File: src/rtl/muldiv_unit_if.sv
// Request/result bus between the issue stage and the iterative multiply/divide unit.
interface muldiv_unit_if;
    logic        iStart;
    logic [1:0]  iOp;
    logic [31:0] iRegA;
    logic [31:0] iRegB;
    logic [4:0]  iAddrC;
    logic        oBusy;
    logic        oWrite;
    logic [4:0]  oAddrC;
    logic [31:0] oRegC;

    modport master (output iStart, iOp, iRegA, iRegB, iAddrC,
                    input  oBusy, oWrite, oAddrC, oRegC);
    modport slave  (input  iStart, iOp, iRegA, iRegB, iAddrC,
                    output oBusy, oWrite, oAddrC, oRegC);
endinterface

File: src/rtl/muldiv_unit.sv
// Iterative 32-bit unsigned MUL/MULHU (shift-add) and DIVU/REMU (restoring), 32 clocks per op.
// Define MULDIV_DIV_EN to build the divider; otherwise DIVU/REMU complete at once with result 0.
module muldiv_unit (
    input  logic          iClk,
    input  logic          iRst,
    muldiv_unit_if.slave  bus
);
    typedef enum logic [1:0] {IDLE = 2'd0, RUN = 2'd1, DONE = 2'd2} state_t;

    localparam logic [1:0] OP_MUL   = 2'b00;
    localparam logic [1:0] OP_MULHU = 2'b01;
    localparam logic [1:0] OP_DIVU  = 2'b10;
    localparam logic [1:0] OP_REMU  = 2'b11;

    state_t      state_q, state_d;
    logic [5:0]  cnt_q, cnt_d;
    logic [1:0]  op_q, op_d;
    logic [31:0] opnd_q, opnd_d;   // multiplicand for MUL*, divisor for DIV*
    logic [63:0] acc_q, acc_d;     // product, or dividend/quotient in the low half
    logic [4:0]  addr_q, addr_d;
    logic [31:0] regc_q, regc_d;
    logic [4:0]  addrc_q, addrc_d;
    logic        busy_q, busy_d;
    logic        write_q, write_d;
    logic [32:0] mul_sum_s;
    logic [63:0] mul_next_s;
`ifdef MULDIV_DIV_EN
    logic [31:0] rem_q, rem_d;
    logic [32:0] div_part_s;
    logic [32:0] div_diff_s;
    logic        div_ge_s;
    logic [31:0] quo_next_s;
    logic [31:0] rem_next_s;
`endif

    // One datapath iteration for each algorithm, evaluated from the current registers.
    always_comb begin
        mul_sum_s  = {1'b0, acc_q[63:32]} + (acc_q[0] ? {1'b0, opnd_q} : 33'd0);
        mul_next_s = {mul_sum_s, acc_q[31:1]};
`ifdef MULDIV_DIV_EN
        // The remainder stays below the divisor, so bit 32 of the difference is the borrow.
        div_part_s = {rem_q, acc_q[31]};
        div_diff_s = div_part_s - {1'b0, opnd_q};
        div_ge_s   = ~div_diff_s[32];
        quo_next_s = {acc_q[30:0], div_ge_s};
        rem_next_s = div_ge_s ? div_diff_s[31:0] : div_part_s[31:0];
`endif
    end

    // Next-state, operand capture and result selection.
    always_comb begin
        state_d = state_q;
        cnt_d   = cnt_q;
        op_d    = op_q;
        opnd_d  = opnd_q;
        acc_d   = acc_q;
        addr_d  = addr_q;
        regc_d  = regc_q;
        addrc_d = addrc_q;
`ifdef MULDIV_DIV_EN
        rem_d   = rem_q;
`endif
        case (state_q)
            IDLE: begin
                if (bus.iStart) begin
                    op_d   = bus.iOp;
                    addr_d = bus.iAddrC;
                    cnt_d  = 6'd0;
`ifdef MULDIV_DIV_EN
                    rem_d  = 32'h0;
                    if (bus.iOp[1]) begin
                        opnd_d = bus.iRegB;
                        acc_d  = {32'h0, bus.iRegA};
                    end else begin
                        opnd_d = bus.iRegA;
                        acc_d  = {32'h0, bus.iRegB};
                    end
                    state_d = RUN;
`else
                    opnd_d = bus.iRegA;
                    acc_d  = {32'h0, bus.iRegB};
                    if (bus.iOp[1]) begin
                        state_d = DONE;
                        regc_d  = 32'h0;
                        addrc_d = bus.iAddrC;
                    end else begin
                        state_d = RUN;
                    end
`endif
                end else begin
                    state_d = IDLE;
                end
            end
            RUN: begin
                cnt_d = cnt_q + 6'd1;
`ifdef MULDIV_DIV_EN
                if (op_q[1]) begin
                    acc_d = {acc_q[63:32], quo_next_s};
                    rem_d = rem_next_s;
                end else begin
                    acc_d = mul_next_s;
                end
`else
                acc_d = mul_next_s;
`endif
                if (cnt_q == 6'd31) begin
                    state_d = DONE;
                    addrc_d = addr_q;
                    case (op_q)
                        OP_MUL:   regc_d = mul_next_s[31:0];
                        OP_MULHU: regc_d = mul_next_s[63:32];
`ifdef MULDIV_DIV_EN
                        OP_DIVU:  regc_d = quo_next_s;
                        OP_REMU:  regc_d = rem_next_s;
`else
                        OP_DIVU:  regc_d = 32'h0;
                        OP_REMU:  regc_d = 32'h0;
`endif
                        default:  regc_d = 32'h0;
                    endcase
                end else begin
                    state_d = RUN;
                end
            end
            DONE:    state_d = IDLE;
            default: state_d = IDLE;
        endcase
        busy_d  = (state_d != IDLE);
        write_d = (state_d == DONE);
    end

    // State and datapath registers with synchronous reset.
    always_ff @(posedge iClk) begin
        if (iRst) begin
            state_q <= IDLE;
            cnt_q   <= 6'd0;
            op_q    <= 2'b00;
            opnd_q  <= 32'h0;
            acc_q   <= 64'h0;
            addr_q  <= 5'h0;
            regc_q  <= 32'h0;
            addrc_q <= 5'h0;
            busy_q  <= 1'b0;
            write_q <= 1'b0;
`ifdef MULDIV_DIV_EN
            rem_q   <= 32'h0;
`endif
        end else begin
            state_q <= state_d;
            cnt_q   <= cnt_d;
            op_q    <= op_d;
            opnd_q  <= opnd_d;
            acc_q   <= acc_d;
            addr_q  <= addr_d;
            regc_q  <= regc_d;
            addrc_q <= addrc_d;
            busy_q  <= busy_d;
            write_q <= write_d;
`ifdef MULDIV_DIV_EN
            rem_q   <= rem_d;
`endif
        end
    end

    assign bus.oBusy  = busy_q;
    assign bus.oWrite = write_q;
    assign bus.oAddrC = addrc_q;
    assign bus.oRegC  = regc_q;
endmodule

File: src/flat_wrapper.sv
// flat-port wrapper written by rule: the top's interface ports become plain ports
module muldiv_unit_flat 
  (iClk, iRst, bus_iStart, bus_iOp, bus_iRegA, bus_iRegB, bus_iAddrC, bus_oBusy, bus_oWrite, bus_oAddrC, bus_oRegC);
  muldiv_unit_if bus_i ();
  input  logic iClk;
  input  logic iRst;
  input wire logic [$bits(bus_i.iStart)-1:0] bus_iStart;
  input wire logic [$bits(bus_i.iOp)-1:0] bus_iOp;
  input wire logic [$bits(bus_i.iRegA)-1:0] bus_iRegA;
  input wire logic [$bits(bus_i.iRegB)-1:0] bus_iRegB;
  input wire logic [$bits(bus_i.iAddrC)-1:0] bus_iAddrC;
  output wire logic [$bits(bus_i.oBusy)-1:0] bus_oBusy;
  output wire logic [$bits(bus_i.oWrite)-1:0] bus_oWrite;
  output wire logic [$bits(bus_i.oAddrC)-1:0] bus_oAddrC;
  output wire logic [$bits(bus_i.oRegC)-1:0] bus_oRegC;
  assign bus_i.iStart = bus_iStart;
  assign bus_i.iOp = bus_iOp;
  assign bus_i.iRegA = bus_iRegA;
  assign bus_i.iRegB = bus_iRegB;
  assign bus_i.iAddrC = bus_iAddrC;
  assign bus_oBusy = bus_i.oBusy;
  assign bus_oWrite = bus_i.oWrite;
  assign bus_oAddrC = bus_i.oAddrC;
  assign bus_oRegC = bus_i.oRegC;
  muldiv_unit u_core (.iClk(iClk), .iRst(iRst), .bus(bus_i));
endmodule
File: config.mk
export PLATFORM = asap7
export DESIGN_NAME = muldiv_unit_flat
export DESIGN_NICKNAME = d
export VERILOG_FILES = /design/src/rtl/muldiv_unit_if.sv /design/src/rtl/muldiv_unit.sv /design/src/flat_wrapper.sv
export SDC_FILE = /design/constraint.sdc
export NUM_CORES = 1
export LEC_CHECK = 0
export ABC_AREA = 1
export BUFFER_PORTS_ARGS = -buffer_cell BUFx2_ASAP7_75t_R
export CAP_MARGIN = 20
export CORE_MARGIN = 1.2
export CORE_UTILIZATION = 40
export CORNER = BC
export CTS_CLUSTER_SIZE = 14
export DETAILED_ROUTE_END_ITERATION = 8
export MAX_ROUTING_LAYER = M5
export PLACE_DENSITY = 0.69
export SLEW_MARGIN = 30
export SYNTH_ARGS = -nofsm -noshare
export SYNTH_HDL_FRONTEND = slang
export SYNTH_SLANG_ARGS = --single-unit
File: constraint.sdc
# times in ps, capacitances in fF
create_clock -name iClk -period 429 [get_ports iClk]
set_clock_uncertainty 10 [all_clocks]
set_input_delay 0 -clock iClk [delete_from_list [all_inputs] [get_ports iClk]]
set_output_delay 0 -clock iClk [all_outputs]
set_load 5 [all_outputs]
File: asap7_excerpts/config.mk
# Excerpt of asap7/config.mk
# The design's config.mk overrides what is set with ?=.
export DONT_USE_CELLS          = *x1p*_ASAP7* *xp*_ASAP7*
export DONT_USE_CELLS          += SDF* ICG*
export PLACE_DENSITY ?= 0.60
export MIN_ROUTING_LAYER       ?= M2
export MIN_CLK_ROUTING_LAYER   ?= M4
export MAX_ROUTING_LAYER       ?= M7
File: asap7_excerpts/tech.lef
# Excerpt of asap7/lef/asap7_tech_1x_201209.lef
LAYER M1
  TYPE ROUTING ;
  DIRECTION VERTICAL ;
  PITCH 0.036 ;
  WIDTH 0.018 ;
END M1
LAYER M2
  TYPE ROUTING ;
  DIRECTION HORIZONTAL ;
  WIDTH 0.018 ;
  PITCH 0.045 0.036 ;
END M2
LAYER M3
  TYPE ROUTING ;
  DIRECTION VERTICAL ;
  PITCH 0.036 ;
  WIDTH 0.018 ;
END M3
LAYER M4
  TYPE ROUTING ;
  DIRECTION HORIZONTAL ;
  PITCH 0.048 ;
  WIDTH 0.024 ;
END M4
LAYER M5
  TYPE ROUTING ;
  DIRECTION VERTICAL ;
  PITCH 0.048 ;
  WIDTH 0.024 ;
END M5
LAYER M6
  TYPE ROUTING ;
  DIRECTION HORIZONTAL ;
  PITCH 0.064 ;
  WIDTH 0.032 ;
END M6
LAYER M7
  TYPE ROUTING ;
  DIRECTION VERTICAL ;
  PITCH 0.064 ;
  WIDTH 0.032 ;
  TYPE ROUTING ;
  DIRECTION VERTICAL ;
END M7
# Excerpt of asap7/lef/asap7sc7p5t_28_R_1x_220121a.lef
SITE asap7sc7p5t
  CLASS CORE ;
  SIZE 0.054 BY 0.270 ;
END asap7sc7p5t
File: asap7_excerpts/setRC.tcl
# Excerpt of asap7/setRC.tcl
# Resistance in kohm and capacitance in fF, per um of wire. Final timing uses extracted values instead.
set_layer_rc -layer M2 -resistance 4.62311E-02 -capacitance 1.84542E-01
set_layer_rc -layer M3 -resistance 3.63251E-02 -capacitance 1.53955E-01
set_layer_rc -layer M4 -resistance 2.03083E-02 -capacitance 1.89434E-01
set_layer_rc -layer M5 -resistance 1.93005E-02 -capacitance 1.71593E-01
set_layer_rc -layer M6 -resistance 1.18619E-02 -capacitance 1.76146E-01
set_layer_rc -layer M7 -resistance 1.25311E-02 -capacitance 1.47030E-01
set_wire_rc -signal -resistance 3.23151E-02 -capacitance 1.73323E-01
set_wire_rc -clock -resistance 5.13971E-02 -capacitance 1.44549E-01
File: asap7_excerpts/cells.lib
/* An excerpt, not the whole library; the values are those that the flow read. It holds, for a
   selection of cell families, the type with the most total area after synthesis. Some cells of the
   worst setup path after synthesis are included. Delay tables are given for some arcs of that path,
   cut to the rows and columns near its slews and loads. All files have the units and conditions of
   the first. Everything else is left out. */
/* asap7/lib/NLDM/asap7sc7p5t_AO_RVT_FF_nldm_211120.lib.gz */
library (asap7sc7p5t_AO_RVT_FF_nldm_211120) {
  delay_model : table_lookup;
  capacitive_load_unit (1,ff);
  leakage_power_unit : "1pW";
  time_unit : "1ps";
  voltage_unit : "1V";
  input_threshold_pct_fall : 50;
  input_threshold_pct_rise : 50;
  nom_temperature : 0;
  nom_voltage : 0.77;
  output_threshold_pct_fall : 50;
  output_threshold_pct_rise : 50;
  slew_lower_threshold_pct_fall : 10;
  slew_lower_threshold_pct_rise : 10;
  slew_upper_threshold_pct_fall : 90;
  slew_upper_threshold_pct_rise : 90;
  operating_conditions (PVT_0P77V_0C) {
    process : 1;
    temperature : 0;
    voltage : 0.77;
  }
  lu_table_template (delay_template_7x7_x1) {
    variable_1 : input_net_transition;
    variable_2 : total_output_net_capacitance;
  }
  cell (AOI21x1_ASAP7_75t_R) {
    area : 0.11664;
    leakage_power () {
      value : 80.7926;
    }
    pin (Y) {
      direction : output;
      function : "(!A1 * !B) + (!A2 * !B)";
      timing () {
        related_pin : "A2";
        timing_sense : negative_unate;
        timing_type : combinational;
        cell_rise (delay_template_7x7_x1) {
          index_1 ("10, 20, 40");
          index_2 ("1.44, 2.88, 5.76");
          values ( \
            "10.6628, 14.3608, 21.6687", \
            "12.7651, 16.7629, 24.143", \
            "15.8286, 20.4805, 28.7235" \
          );
        }
      }
    }
    pin (A1) {
      direction : input;
      capacitance : 1.23979;
      rise_capacitance : 1.22328;
      fall_capacitance : 1.23979;
    }
    pin (A2) {
      direction : input;
      capacitance : 1.08977;
      rise_capacitance : 1.08884;
      fall_capacitance : 1.08977;
    }
    pin (B) {
      direction : input;
      capacitance : 1.24162;
      rise_capacitance : 1.24162;
      fall_capacitance : 1.23913;
    }
  }
}
/* asap7/lib/NLDM/asap7sc7p5t_INVBUF_RVT_FF_nldm_220122.lib.gz */
library (asap7sc7p5t_INVBUF_RVT_FF_nldm_211120) {
  lu_table_template (delay_template_7x7_x1) {
    variable_1 : input_net_transition;
    variable_2 : total_output_net_capacitance;
  }
  cell (BUFx12f_ASAP7_75t_R) {
    area : 0.26244;
    pin (Y) {
      direction : output;
      function : "A";
      timing () {
        related_pin : "A";
        timing_sense : positive_unate;
        timing_type : combinational;
        cell_rise (delay_template_7x7_x1) {
          index_1 ("10, 20, 40, 80, 160");
          index_2 ("5.76, 11.52, 23.04");
          values ( \
            "13.2901, 15.1454, 18.3575", \
            "15.7783, 17.655, 20.8807", \
            "19.1883, 21.0962, 24.3763", \
            "23.5832, 25.5927, 28.9187", \
            "29.0419, 31.2327, 34.75" \
          );
        }
      }
    }
    pin (A) {
      direction : input;
      capacitance : 2.60175;
      rise_capacitance : 2.60175;
      fall_capacitance : 2.59691;
    }
  }
}
/* asap7/lib/NLDM/asap7sc7p5t_OA_RVT_FF_nldm_211120.lib.gz */
library (asap7sc7p5t_OA_RVT_FF_nldm_211120) {
  lu_table_template (delay_template_7x7_x1) {
    variable_1 : input_net_transition;
    variable_2 : total_output_net_capacitance;
  }
  cell (OA21x2_ASAP7_75t_R) {
    area : 0.10206;
    leakage_power () {
      value : 118.393;
    }
    pin (Y) {
      direction : output;
      function : "(A1 * B) + (A2 * B)";
    }
    pin (A1) {
      direction : input;
      capacitance : 0.618357;
      rise_capacitance : 0.61012;
      fall_capacitance : 0.618357;
    }
    pin (A2) {
      direction : input;
      capacitance : 0.64849;
      rise_capacitance : 0.64849;
      fall_capacitance : 0.648421;
    }
    pin (B) {
      direction : input;
      capacitance : 0.636321;
      rise_capacitance : 0.636321;
      fall_capacitance : 0.629252;
    }
  }
  cell (OAI21x1_ASAP7_75t_R) {
    area : 0.11664;
    pin (Y) {
      direction : output;
      function : "(!A1 * !A2) + (!B)";
      timing () {
        related_pin : "A2";
        timing_sense : negative_unate;
        timing_type : combinational;
        cell_fall (delay_template_7x7_x1) {
          index_1 ("10, 20, 40");
          index_2 ("1.44, 2.88, 5.76");
          values ( \
            "8.62288, 11.5487, 17.3292", \
            "10.1542, 13.3661, 19.3591", \
            "12.3779, 16.1787, 22.8269" \
          );
        }
      }
    }
    pin (A1) {
      direction : input;
      capacitance : 1.23921;
      rise_capacitance : 1.23921;
      fall_capacitance : 1.22492;
    }
    pin (A2) {
      direction : input;
      capacitance : 1.07892;
      rise_capacitance : 1.07761;
      fall_capacitance : 1.07892;
    }
    pin (B) {
      direction : input;
      capacitance : 1.37889;
      rise_capacitance : 1.37827;
      fall_capacitance : 1.37889;
    }
  }
}
/* asap7/lib/NLDM/asap7sc7p5t_SIMPLE_RVT_FF_nldm_211120.lib.gz */
library (asap7sc7p5t_SIMPLE_RVT_FF_nldm_250407) {
  cell (NAND2x1_ASAP7_75t_R) {
    area : 0.08748;
    cell_leakage_power : 73.0228;
    leakage_power () {
      value : 73.0228;
    }
    pin (Y) {
      direction : output;
      function : "(!A) + (!B)";
    }
    pin (A) {
      direction : input;
      capacitance : 1.07898;
      rise_capacitance : 1.07898;
      fall_capacitance : 1.04531;
    }
    pin (B) {
      direction : input;
      capacitance : 1.08055;
      rise_capacitance : 1.07894;
      fall_capacitance : 1.08055;
    }
  }
}
/* asap7/lib/NLDM/asap7sc7p5t_SEQ_RVT_FF_nldm_220123.lib */
library (asap7sc7p5t_SEQ_RVT_FF_nldm_220123) {
  lu_table_template (delay_template_7x7) {
    variable_1 : input_net_transition;
    variable_2 : total_output_net_capacitance;
  }
  cell (DFFHQNx1_ASAP7_75t_R) {
    area : 0.2916;
    leakage_power () {
      value : 150.698;
    }
    pin (QN) {
      direction : output;
      function : "IQN";
      timing () {
        related_pin : "CLK";
        timing_sense : non_unate;
        timing_type : rising_edge;
        cell_rise (delay_template_7x7) {
          index_1 ("5, 10");
          index_2 ("5.76, 11.52");
          values ( \
            "51.6495, 67.6078", \
            "53.2093, 69.1807" \
          );
        }
      }
    }
    pin (CLK) {
      direction : input;
      capacitance : 0.52201;
      rise_capacitance : 0.517449;
      fall_capacitance : 0.52201;
    }
    pin (D) {
      direction : input;
      capacitance : 0.62135;
      rise_capacitance : 0.62135;
      fall_capacitance : 0.619256;
    }
    ff (IQN,IQNN) {
      clocked_on : "CLK";
      next_state : "!D";
    }
  }
}
Use of the excerpt's cells after synthesis:

Cells by type
* DFFHQNx1: count 149, area 43.448 sq um
* AOI21x1: count 161, area 18.779 sq um
* OA21x2: count 113, area 11.533 sq um
* NAND2x1: count 121, area 10.585 sq um
* OAI21x1: count 62, area 7.232 sq um
* BUFx12f: count 3, area 0.787 sq um
* types not in the excerpt (32): count 730, area 65.100 sq um
* total: count 1339, area 157.464 sq um

Cell delays on the worst setup path before layout:

Ideal clock, no wire load.

* path type: flip-flop to flip-flop
* clock arrival at the launching flip-flop: 0.0 ps

Arc by arc
* DFFHQNx1: pins CLK to QN, edge in and out rise to rise, input slew 0.0 ps, load capacitance 7.87 fF, arc delay 55.9 ps, output arrival 55.9 ps
* BUFx12f: pins A to Y, edge in and out rise to rise, input slew 53.8 ps, load capacitance 13.53 fF, arc delay 23.2 ps, output arrival 79.2 ps
* BUFx12f: pins A to Y, edge in and out rise to rise, input slew 12.8 ps, load capacitance 10.03 fF, arc delay 15.4 ps, output arrival 94.5 ps
* NOR2x1: pins B to Y, edge in and out rise to fall, input slew 9.6 ps, load capacitance 3.26 fF, arc delay 13.4 ps, output arrival 107.9 ps
* NAND2x1: pins B to Y, edge in and out fall to rise, input slew 22.9 ps, load capacitance 3.62 fF, arc delay 20.1 ps, output arrival 128.0 ps
* FAx1: pins B to CON, edge in and out rise to fall, input slew 28.6 ps, load capacitance 3.41 fF, arc delay 30.2 ps, output arrival 158.2 ps
* NAND3x2: pins B to Y, edge in and out fall to rise, input slew 43.7 ps, load capacitance 3.46 fF, arc delay 23.5 ps, output arrival 181.7 ps
* OAI21x1: pins A2 to Y, edge in and out rise to fall, input slew 25.4 ps, load capacitance 3.17 fF, arc delay 14.7 ps, output arrival 196.5 ps
* AOI21x1: pins A2 to Y, edge in and out fall to rise, input slew 21.4 ps, load capacitance 4.25 fF, arc delay 20.6 ps, output arrival 217.0 ps
* NOR2x2: pins B to Y, edge in and out rise to fall, input slew 31.6 ps, load capacitance 3.30 fF, arc delay 14.1 ps, output arrival 231.1 ps
* NOR2x2: pins B to Y, edge in and out fall to rise, input slew 16.3 ps, load capacitance 2.78 fF, arc delay 11.0 ps, output arrival 242.1 ps
* OAI21x1: pins A2 to Y, edge in and out rise to fall, input slew 14.1 ps, load capacitance 1.66 fF, arc delay 9.7 ps, output arrival 251.8 ps
* AOI21x1: pins A2 to Y, edge in and out fall to rise, input slew 13.0 ps, load capacitance 2.02 fF, arc delay 12.8 ps, output arrival 264.6 ps
* AO21x1: pins A2 to Y, edge in and out rise to rise, input slew 19.8 ps, load capacitance 1.13 fF, arc delay 17.2 ps, output arrival 281.8 ps
* AND2x4: pins A to Y, edge in and out rise to rise, input slew 10.4 ps, load capacitance 0.62 fF, arc delay 13.2 ps, output arrival 295.1 ps

* arrival: 295.1 ps
* required time: 404.1 ps
* path slack: 109.0 ps

==> results.toml <==
[outcome]
status = "finished, violations left"
violations = "hold timing"

[finish]
nets = 1875
layout.area.seq_um2 = 43.5
area_growth_pct = 27.4
multi_input_area_um2 = 99.9
fill_cells = 1948
n_antenna_cell = 0
finalNonFillerCells = 1957
layout-drive-gt1-share_pct = 46.8
fin_area_um2 = 201

[logic_synthesis]
synth_nets = 1414
ys_ff_latch = 149
synthesis.area_um2 = 157
synth_top_cell_area_share_pct = 27.6
synth-seq-area-share_pct = 27.6
ys_warn_count = 1
synth_area_leaders = "DFFHQNx1 28%, AOI21x1 12%, OA21x2 7.3%, NAND2x1 6.7%, NOR2x1 5.8%"
yosysTopAreaCell = "DFFHQNx1"
synthArstFlopShare_pct = 0
syn_inst = 1339
ys_types = 38
synth.avg_cell_area_um2 = 0.118
synth_ff_type = "DFFHQNx1"

[global_route]
track_usage_pct = 12.3
gr-total-overflow = 0
grt.busiest_layer = "M2"
grt_max_degree = 51
grt_pass1_vias = 12200
m2_usage_pct = 22.3
grt_use_m4_pct = 1.82
grt_util_m3_pct = 19.8
grt_pass1_wl_mm = 6.11

[floorplanning]
die-area_um2 = 495
fp.dieW_um = 22.2
core_area_um2 = 384
initial_core_util_pct = 41.0
die_h_um = 22.2
rows = 72
io_pins = 113

[power_and_ir_drop]
p_clk_share_pct = 41.4
power_frac_comb_pct = 20.8
power_w = 0.00155
ir_drop_mv = 3.35
pwr_density_cell_mw_per_mm2 = 7710
p_leak_nw = 127
seq_power_share_pct = 37.8
switching_share_pct = 27.4
cell_internal_pwr_w = 0.00112
p_sw_w = 0.000423

[place]
port_buffers = 112
gp_congestion = 0.680
dpl.hpwl_mm = 2.83
dp_cells = 1548
dpl_cell_area_um2 = 166

[detailed_routing]
drc_errors = 0
wl_m2_mm = 1.60
dr.first_iter.drc_count = 146
dr_total_vias = 13000
route.m4.wl_um = 304
m3WireLength_mm = 1.99
wl_per_cell_um = 2.03
vias_per_cell = 6.65
ant_nets = 0
dr.pass1.iters = 4
routed_wl_mm = 3.98

[worst_setup_path]
cp.required_ps = 474
timing.rr.start = "u_core.acc_q[0]"
reg2reg_depth = 13
worstReg2RegEnd = "u_core.bus.oRegC[27]"
timing.critical_path.from_type = "flop"
setup.worst_path.class = "reg2reg"
critPathLaunch = "u_core.acc_q[0]"
critical-path-slowest-cell = "DFFHQNx2"
cp.arrival_ps = 380
crit_path_end_kind = "flop"
cp_cell_sequence = "BUFx3 -> NOR2x2 -> XOR2x2 -> NOR2x2 -> NAND2x1 -> INVx1 -> NOR2x1 -> AOI21x1 -> NAND2x1 -> NAND2x1 -> AOI21x1 -> NAND3x1 -> AOI21x1"
cp_max_fo = 23
r2r_slack_ps = 94
cp_slowest_stage_delay_ps = 48

[clock_network]
clk_path_buf_depth = 2
cts_sinks = 149
clkTransAtPathRegs_ps = 14
htree_levels = 4
ctsResizeCount = 0
cts_inserted_buffers = 17
cts-root-buf = "BUFx4"
clk_latency_ps = 65
cts_tree = "built"

[sta]
finalHoldViolCount = 1
setup_viol = 0
max_freq_mhz = 2980
drv_slew = 0
period_minus_slack_ps = 335
rsz0062_at_grt = "no"
tightest_slew_ps = 172
holdWs_ps = -0.172
max_slew_margin_pct = 46.2
post-route-period-util_pct = 78.2
final.setup.tns_ps = 0

[worst_hold_path]
holdCritPathClass = "in2reg"
hold_end = "u_core.bus.oAddrC[0]"
hp-start = "iRst"
worstHoldPathCells = 6

[run]
maxCapViolations = 0
==> logic make-up after synthesis <==
kind of cell | synth area share (%)
AOI/OAI and AO/OA | 32.1
xor gates and xnor gates | 4.00
adders and majority gates | 0.130
buffers and inverters | 9.02
DFF | 27.6
and+or+nand+nor | 27.1
==> sequential cells by signal, summed over array words and instances, names as in the netlist <==
signal / flops
u_core.addr_q: 5
u_core.cnt_q: 6
u_core.acc_q: 64
u_core.state_q: 2
u_core.bus.oBusy: 1
u_core.bus.oRegC: 32
u_core.op_q: 2
u_core.opnd_q: 32
u_core.bus.oAddrC: 5
==> layout make-up <==
cell class	instances	area share (%)
multi-input combinational	929	49.8
sequential	149	21.7
timing repair buffer	504	18.6
inverter	199	4.40
clock buffer	25	2.88
tap	144	2.09
clock inverter	7	0.581
==> how the worst max path moves through the flow <==
stage	end	slack (ps)	cells after the start
final	u_core.bus.oRegC[27]	94	13
after global routing	u_core.bus.oRegC[27]	86	13
after CTS	u_core.acc_q[59]	97	13
after detailed placement	u_core.bus.oRegC[11]	102	12
after global placement	u_core.bus.oRegC[11]	104	12
after floorplan	u_core.acc_q[49]	109	14
==> cell usage after synthesis (2+ instances only) <==
cell,instances
AND2x2,73
AND2x4,2
AND3x1,23
AO21x1,83
AO22x1,34
AO32x1,2
AOI21x1,161
BUFx12f,3
BUFx2,50
BUFx3,4
BUFx4,2
BUFx6f,2
DFFHQNx1,149
INVx1,194
INVx2,3
INVx3,2
NAND2x1,121
NAND2x2,26
NAND3x1,18
NOR2x1,104
NOR2x2,34
NOR3x1,3
OA211x2,3
OA21x2,113
OAI21x1,62
OR2x2,9
OR3x1,7
OR3x2,5
XOR2x1,3
XOR2x2,36
==> critical path: cells and delay by family, from the launching register on <==
| family | cells | cell delay (ps) |
|---|---|---|
| AND/OR/NAND/NOR | 7 | 113 |
| buffers and inverters | 2 | 58 |
| flip-flops | 1 | 48 |
| AO/OA/AOI/OAI | 3 | 43 |
| XOR/XNOR | 1 | 37 |
==> per-stage QoR <==
step | worst slack [ps] | utilization, %
3_5_place_dp | 102 | 43.2
6_report | 93.6 | 52.2
4_1_cts | 96.9 | 51.1
3_3_place_gp | 104 | 43.2
2_1_floorplan | 109 | -
5_1_grt | 86.2 | 52.2
==> power groups by stage <==
| stage | Clock [W] | Combinational (W) | Sequential [W] |
|---|---|---|---|
| floorplan | 0 | 0.000197 | 0.000597 |
| global placement | 0 | 0.000230 | 0.000601 |
| detailed placement | 0 | 0.000231 | 0.000601 |
| CTS | 0.000644 | 0.000306 | 0.000585 |
| global route | 0.000659 | 0.000334 | 0.000586 |
| finish | 0.000640 | 0.000321 | 0.000585 |
==> cell usage in the layout (no fill, tap or decap), types with 2 or more instances in the layout <==
cell	synthesis	final
OA21x2	113	113
NOR2x1	104	103
INVx3	2	4
XOR2x2	36	36
BUFx12	0	2
BUFx10	0	16
OR2x2	9	9
AND2x2	73	73
AOI21x1	161	161
AND3x1	23	23
OR3x2	5	5
NAND2x2	26	26
BUFx3	4	13
BUFx6f	2	2
NOR2x2	34	35
INVx1	194	192
OA211x2	3	3
NOR3x1	3	3
BUFx24	0	4
OR3x1	7	7
INVx6	0	3
NAND2x1	121	121
DFFHQNx1	149	148
XOR2x1	3	3
BUFx2	50	489
OAI21x1	62	62
AO22x1	34	34
AO21x1	83	83
NAND3x1	18	18
INVx2	3	5
AND2x4	2	2
AO32x1	2	2
==> metal layers <==
layer | up-vias | part of all wire, %
M1 | 5248 | -
M2 | 7073 | 40
M3 | 613 | 50
M4 | 73 | 7.6
M5 | 0 | 1.9
M6 | 0 | 0
M7 | - | 0
==> timing repair <==
item                                   CTS  global route
hold buffers                           319            57
setup buffers                            0             0
endpoints found under the hold margin  112            32
(Power assumes the default switching activity.)
